--- config.mk ---
export PLATFORM = ihp-sg13g2
export DESIGN_NAME = ram_arbiter
export DESIGN_NICKNAME = d
export VERILOG_FILES = /design/src/rtl/ram_arbiter.sv
export SDC_FILE = /design/constraint.sdc
export NUM_CORES = 1
export LEC_CHECK = 0
export CORE_UTILIZATION = 50
export CTS_CLUSTER_SIZE = 6
export DETAILED_ROUTE_END_ITERATION = 8
export DONT_BUFFER_PORTS = 1
export GPL_TIMING_DRIVEN = 0
export MAX_ROUTING_LAYER = Metal4
export PLACE_DENSITY = 0.81
export SLEW_MARGIN = 10
export SYNTH_ARGS = -nofsm -noshare
export SYNTH_HDL_FRONTEND = slang
export SYNTH_SLANG_ARGS = --single-unit
--- constraint.sdc ---
create_clock -name clk -period 1.1 [get_ports clk]
set_input_delay 0.055 -clock clk [delete_from_list [all_inputs] [get_ports clk]]
set_output_delay 0.055 -clock clk [all_outputs]
set_load 0.1 [all_outputs]
--- src/rtl/ram_arbiter.sv ---
// ram_arbiter: two-way round-robin arbiter and command sequencer for the
// single-port SPI RAM. Each accepted read/write becomes an address word and
// a data word on ram_din. Reads then wait for ram_tx_valid, or time out.
//
// Ports:
//   clk, rst                     rising-edge clock, synchronous active-high reset
//   req_valid/write/addr/wdata*  transaction request from requester 0 / 1
//   req_ready*                   acceptance (combinational, IDLE only)
//   rsp_valid/data/err*          one-cycle completion pulse with read data / timeout flag
//   ram_din, ram_rx_valid        command word to the RAM ({opcode[1:0], payload})
//   ram_dout, ram_tx_valid       read data returned by the RAM
module ram_arbiter #(
   parameter int ADDR_SIZE = 8,
   parameter int TIMEOUT   = 15
) (
   input  logic                 clk,
   input  logic                 rst,
   input  logic                 req_valid0,
   input  logic                 req_valid1,
   input  logic                 req_write0,
   input  logic                 req_write1,
   input  logic [ADDR_SIZE-1:0] req_addr0,
   input  logic [ADDR_SIZE-1:0] req_addr1,
   input  logic [ADDR_SIZE-1:0] req_wdata0,
   input  logic [ADDR_SIZE-1:0] req_wdata1,
   output logic                 req_ready0,
   output logic                 req_ready1,
   output logic                 rsp_valid0,
   output logic                 rsp_valid1,
   output logic [ADDR_SIZE-1:0] rsp_data0,
   output logic [ADDR_SIZE-1:0] rsp_data1,
   output logic                 rsp_err0,
   output logic                 rsp_err1,
   output logic [ADDR_SIZE+1:0] ram_din,
   output logic                 ram_rx_valid,
   input  logic [ADDR_SIZE-1:0] ram_dout,
   input  logic                 ram_tx_valid
);

   localparam logic [7:0] TO_LIMIT = 8'(TIMEOUT);

   localparam logic [1:0] OP_WR_ADDR = 2'b00;
   localparam logic [1:0] OP_WR_DATA = 2'b01;
   localparam logic [1:0] OP_RD_ADDR = 2'b10;
   localparam logic [1:0] OP_RD_DATA = 2'b11;

   typedef enum logic [2:0] {
      IDLE,
      ADDR,
      DATA,
      WAIT_RD,
      RESP
   } state_t;

   state_t               state;
   logic                 g;
   logic                 g_q;
   logic                 last_grant;
   logic                 wr_q;
   logic [ADDR_SIZE-1:0] wdata_q;
   logic [7:0]           cnt;
   logic [7:0]           cnt_inc;
   logic                 idle_ok;
   logic                 accept;
   logic                 sel_write;
   logic [ADDR_SIZE-1:0] sel_addr;
   logic [ADDR_SIZE-1:0] sel_wdata;

   // Single requester wins outright; on a tie the one not served last wins.
   assign g = req_valid1 & (~req_valid0 | ~last_grant);

   // Ready is held low while rst is asserted so every output reads 0 then.
   assign idle_ok    = (state == IDLE) & ~rst;
   assign req_ready0 = idle_ok & req_valid0 & ~g;
   assign req_ready1 = idle_ok & req_valid1 & g;
   assign accept     = req_ready0 | req_ready1;

   assign sel_write = g ? req_write1 : req_write0;
   assign sel_addr  = g ? req_addr1  : req_addr0;
   assign sel_wdata = g ? req_wdata1 : req_wdata0;

   assign cnt_inc = cnt + 8'd1;

   always_ff @(posedge clk) begin
      if (rst) begin
         state        <= IDLE;
         last_grant   <= 1'b1;
         g_q          <= 1'b0;
         wr_q         <= 1'b0;
         wdata_q      <= '0;
         cnt          <= '0;
         ram_din      <= '0;
         ram_rx_valid <= 1'b0;
         rsp_valid0   <= 1'b0;
         rsp_valid1   <= 1'b0;
         rsp_data0    <= '0;
         rsp_data1    <= '0;
         rsp_err0     <= 1'b0;
         rsp_err1     <= 1'b0;
      end else begin
         rsp_valid0 <= 1'b0;
         rsp_valid1 <= 1'b0;
         unique case (state)
            IDLE: begin
               if (accept) begin
                  g_q          <= g;
                  wr_q         <= sel_write;
                  wdata_q      <= sel_wdata;
                  ram_rx_valid <= 1'b1;
                  ram_din      <= {sel_write ? OP_WR_ADDR : OP_RD_ADDR,
                                   sel_addr};
                  state        <= ADDR;
               end
            end
            ADDR: begin
               ram_din <= wr_q ? {OP_WR_DATA, wdata_q}
                               : {OP_RD_DATA, {ADDR_SIZE{1'b0}}};
               state   <= DATA;
            end
            DATA: begin
               ram_rx_valid <= 1'b0;
               if (wr_q) begin
                  if (g_q) begin
                     rsp_valid1 <= 1'b1;
                     rsp_data1  <= '0;
                     rsp_err1   <= 1'b0;
                  end else begin
                     rsp_valid0 <= 1'b1;
                     rsp_data0  <= '0;
                     rsp_err0   <= 1'b0;
                  end
                  state <= RESP;
               end else begin
                  cnt   <= '0;
                  state <= WAIT_RD;
               end
            end
            WAIT_RD: begin
               // Returned data beats a coincident timeout.
               if (ram_tx_valid) begin
                  if (g_q) begin
                     rsp_valid1 <= 1'b1;
                     rsp_data1  <= ram_dout;
                     rsp_err1   <= 1'b0;
                  end else begin
                     rsp_valid0 <= 1'b1;
                     rsp_data0  <= ram_dout;
                     rsp_err0   <= 1'b0;
                  end
                  state <= RESP;
               end else if (cnt_inc == TO_LIMIT) begin
                  if (g_q) begin
                     rsp_valid1 <= 1'b1;
                     rsp_data1  <= '0;
                     rsp_err1   <= 1'b1;
                  end else begin
                     rsp_valid0 <= 1'b1;
                     rsp_data0  <= '0;
                     rsp_err0   <= 1'b1;
                  end
                  state <= RESP;
               end else begin
                  cnt <= cnt_inc;
               end
            end
            RESP: begin
               last_grant <= g_q;
               state      <= IDLE;
            end
            default: state <= IDLE;
         endcase
      end
   end

endmodule

# Yosys cells after proc, flatten, opt, wreduce, memory -nomap -nowiden
# Cells that the tools add are included.
# classes
bitwise,12
n_addsub,1
muxes,52
n_reduce_logical,13
shift,0
mul,0
div,0
n_lt_le_gt_ge,0
eq_ne,15
# op_table
cell,count
two-way mux 8 bit,15
case mux 8 bit (2 select lines),3
two-way mux 1 bit,20
two-way mux 10 bit,2
case mux 10 bit (2 select lines),1
AND reduction 4 bit,5
!= test 3 bit (second input constant),5
two-way mux 3 bit,4
case mux 3 bit (4 select lines),1
!= test 2 bit (second input constant),5
case mux 1 bit (2 select lines),5
adder 8 x 1 -> 8 bit (second input constant),1
== test 8 x 4 -> 1 bit (second input constant),1
AND reduction 2 bit,4
bitwise AND 1 bit,6
== test 3 x 2 -> 1 bit (second input constant),2
nonzero test 2 bit,3
inverter 1 bit,4
== test 3 x 1 -> 1 bit (second input constant),1
== test 3 bit (second input constant),1
logical NOT 3 bit,1
two-way mux 2 bit,1
bitwise OR 1 bit,2
# totals
n_memories,0
register_bits,53
romBits,0
mem_bits_rw,0
inputBits,47
output_inout_bits,33
latch_bits,0

# Logic depth before layout (Yosys ltp)
# logic_depth
depth_word,8
ltp_mapped,7
depth_no_buf,5

# Worst setup path after synthesis
# Ideal clock, no wire load.
# synth_timing
path_type,flip-flop to flip-flop
startpoint,register cnt[4]
endpoint,register cnt[2]
required_ns,0.969
path_stages_with_launch,6
setup_time_ns,0.131
period_less_slack_ns,1.181
slack_ns,-0.081
path_buffers,0
t_arrival_ns,1.050
path_cell_list,dfrbpq_1 > nor4_2 > nand4_1 > a221oi_1 > o21ai_1 > o21ai_1
# synth_between
elab_chain_cells,4
# synth_lines
item,line,rtl
start: declaration,61,logic [7:0] cnt;
start signal: assignment,163,cnt <= cnt_inc;
adder 8 x 1 -> 8 bit,82,assign cnt_inc = cnt + 8'd1;
== test 8 x 4 -> 1 bit,151,end else if (cnt_inc == TO_LIMIT) begin
!= test 2 bit (no source line),--,
AND reduction 4 bit (no source line),--,
# No other way between the ends.
# A chain may end at the register's enable or synchronous reset.

# Worst setup path in the final report
# layout_timing
startpoint,register cnt[7]
endpoint,register cnt[4]
# The elaborated chain is that of the path after synthesis.

==> impl_metrics.ini <==
[outcome]
status = complete, but fails checks
violations = negative setup slack

[power]
seqPwrFrac = 0.702
power.density_nw_per_um2 = 670
ir_worst_vdd_uv = 8210
swShare = 0.212
power.switching_w = 0.000891
p_clk_frac = 0.183
intPower_w = 0.00331
p_leak_nw = 229
pwr-share-comb = 0.115

[worst_hold_path]
whs_endpoint = ram_din[3]$_SDFFE_PP0P_
whs_path_depth = 3
hold_path.class = in -> reg
worstHoldStart = req_addr1[3]

[floorplan]
row_count = 25
die_area_sq_um = 17800
ios = 80
dieWidth_um = 133
floorplan.initialDensity = 0.523
taps = 0
die_y_um = 133
core_area_sq_um = 9250

[global_route]
grt_remaining_overflow = 0
track_usage = 0.109
antenna_found_initial = 0
grt_first_pass_wirelength_um = 15500
grt_pass1_vias = 2331
grt_max_degree = 9

[yosys]
yosysSeqAreaShare = 0.537
yosys.area.top_type_share = 0.537
postSynthCellCount = 281
yosys_warnings = 1
synthDistinctLibCells = 28
ys_top_cells_by_area = dfrbpq_1 (54%), mux2_1 (6.4%), nor2_1 (4.4%)
synth.avg_cell_area_sq_um = 17.2
synth-seq-cells = 53
yosysTopAreaCell = dfrbpq_1
synth_area_sq_um = 4840

[worst_setup_path]
r2r_slack_ns = -0.15
path_class = reg -> reg
r2r-end = cnt[4]$_SDFFE_PP0P_
worstSetupEndpointType = register
worst_r2r_startpoint = cnt[7]$_SDFFE_PP0P_
path_cells = nor4_2 > nand4_1 > buf_2 > buf_1 > buf_1 > nand3b_1 > buf_2 > a21oi_2 > a21o_1
crit_fanout = 4
slowest_delay_ns = 0.20
required_ns = 1.22
startpoint_type = register
rr_worst_depth = 9
arrival_ns = 1.37
crit_path_top_delay_cell = dfrbpq_2

[timing]
hold_ws_ns = 0.0444
fmax_mhz = 803
rsz0062_at_grt = true
drv_slew = 0
period_minus_slack_ns = 1.25
hold_viol_final = 0
fin_ws_ns = -0.146
drv_fanout = 0
post-route-period-util = 1.13
fin_skew_ns = 0.00817
setup_viol = 42
worstMarginPinSlew_ns = 0.474
slew_headroom = 0.811

[clock_network]
clkSlewWorstSetupHoldPaths_ns = 0.05
insertion_delay_ns = 0.23
cts_buffer_depth = 2
clockRootBuffer = buf_4
htree_levels = 3
cts.sinks = 53
numCtsBuffers = 9
cts_tree = done

[detailed_routing]
drtIter0Drc = 147
wire_per_inst_um = 25.6
route.detailed.drc = 0
vias = 2371
first_pass_iters = 4
viasPerCell = 5.81
drt_wl_total_um = 10400
drtAntennaViolNets = 0

[placement]
dp_hpwl_um = 7190
dpl_cell_area_sq_um = 5310
io_buffers = 0
gp_congestion = 0.563
placed_cells = 344

[final_layout]
stdcell_area_sq_um = 6260
nFillCells = 420
fin_util = 0.677
final_common_cell = tiehi
antenna_cells = 0
multi_input_area_sq_um = 2220
seq_area_sq_um = 2610
final_nets = 450
fin_cells = 408
drive_gt1_frac = 0.191
area_delta_synth_final_pct = 29.5
mostFrequentLayoutCells = tiehi (53), buf_1 (48), dfrbpq_1 (44), nand2_1 (24)

[flow_run]
drv_cap = 0
[state kept, by name, summed over array words and instances, names as in the netlist, 3 cells and up]
register,count
rsp_data1,8
cnt,8
ram_din,10
wdata_q,8
state,3
rsp_data0,8
[cell families after synthesis]
| logic type | after synthesis | synth area share |
|---|---|---|
| AOI/OAI and AO/OA | 57 | 0.122 |
| buffers and inverters | 26 | 0.0402 |
| DFF | 53 | 0.537 |
| muxes | 17 | 0.0638 |
| other | 1 | 0.00150 |
| and+or+nand+nor | 127 | 0.236 |
[how the worst max path moves through the flow]
| stage | from | endpoint | cells after the start |
|---|---|---|---|
| after floorplan | cnt[5]$_SDFFE_PP0P_ | cnt[4]$_SDFFE_PP0P_ | 4 |
| after global placement | cnt[7]$_SDFFE_PP0P_ | cnt[6]$_SDFFE_PP0P_ | 4 |
| after detailed placement | state[0]$_SDFFE_PP0P_ | wdata_q[7]$_SDFFE_PP0P_ | 9 |
| after CTS | state[0]$_SDFFE_PP0P_ | req_ready0 | 4 |
| after global routing | cnt[7]$_SDFFE_PP0P_ | cnt[6]$_SDFFE_PP0P_ | 9 |
| final | cnt[7]$_SDFFE_PP0P_ | cnt[4]$_SDFFE_PP0P_ | 9 |
[synth_stat cells]
master,count
mux2_1,17
a21oi_1,18
a221oi_1,2
or2_1,5
o21ai_1,16
nor3_1,14
nor4_2,1
nand2b_1,7
and4_1,2
and3_1,11
tiehi,1
nand2_1,27
nor2b_2,1
or3_1,1
nand3_1,9
a21o_1,12
nand4_1,2
dfrbpq_1,53
and2_1,6
nor2_1,29
buf_8,1
a22oi_1,9
nor2b_1,7
buf_1,9
buf_4,2
nand3b_1,4
inv_1,14
nor2_2,1
[what timing repair did]
item	4_1_cts	5_1_grt
setup buffers	27	15
resized for setup	36	36
pin swaps	21	29
endpoints found under the hold margin	18	0
setup endpoints to repair	49	49
hold buffers	10	0
[power groups by stage]
stage	Combinational (W)	Sequential, W	Clock (W)
finish	0.000483	0.00295	0.000767
global placement	0.000310	0.00297	0
global route	0.000524	0.00295	0.000866
floorplan	0.000264	0.00296	0
detailed placement	0.000330	0.00298	0
CTS	0.000404	0.00294	0.000790
[worst max-delay path: cells and delay by family, from the launching register on]
kind            cells  cell delay (ns)
buf+inv             4             0.39
flops               1             0.20
compound gates      2             0.13
simple gates        3             0.40
[area by class of cell]
type / instances / area share
Clock buffer: 13 / 0.0255
Tie cell: 53 / 0.0614
Timing Repair Buffer: 62 / 0.112
Clock inverter: 3 / 0.00261
Inverter: 14 / 0.0122
Buffer: 9 / 0.0145
Multi-Input combinational cell: 201 / 0.355
Sequential cell: 53 / 0.417
[per-stage QoR]
stage / total power (W) / worst slack, ns / setup TNS (ns)
6_report: 0.00420 / -0.146 / -2.62
5_1_grt: 0.00434 / -0.224 / -5.81
4_1_cts: 0.00413 / -0.0361 / -0.346
3_5_place_dp: 0.00331 / -0.512 / -14.55
3_3_place_gp: 0.00328 / -0.299 / -6.34
2_1_floorplan: 0.00322 / -0.0389 / -0.196
[per-layer routing]
metal / global-route usage / wire length, um / part of all wire / vias up
Metal3: 0.106 / 3900 / 0.37 / 77
Metal1: - / - / - / 1212
Metal4: 0 / 448 / 0.043 / 0
Metal5: - / 0 / 0 / -
Metal2: 0.221 / 6090 / 0.58 / 1082
Power figures use the tool's default switching activity.
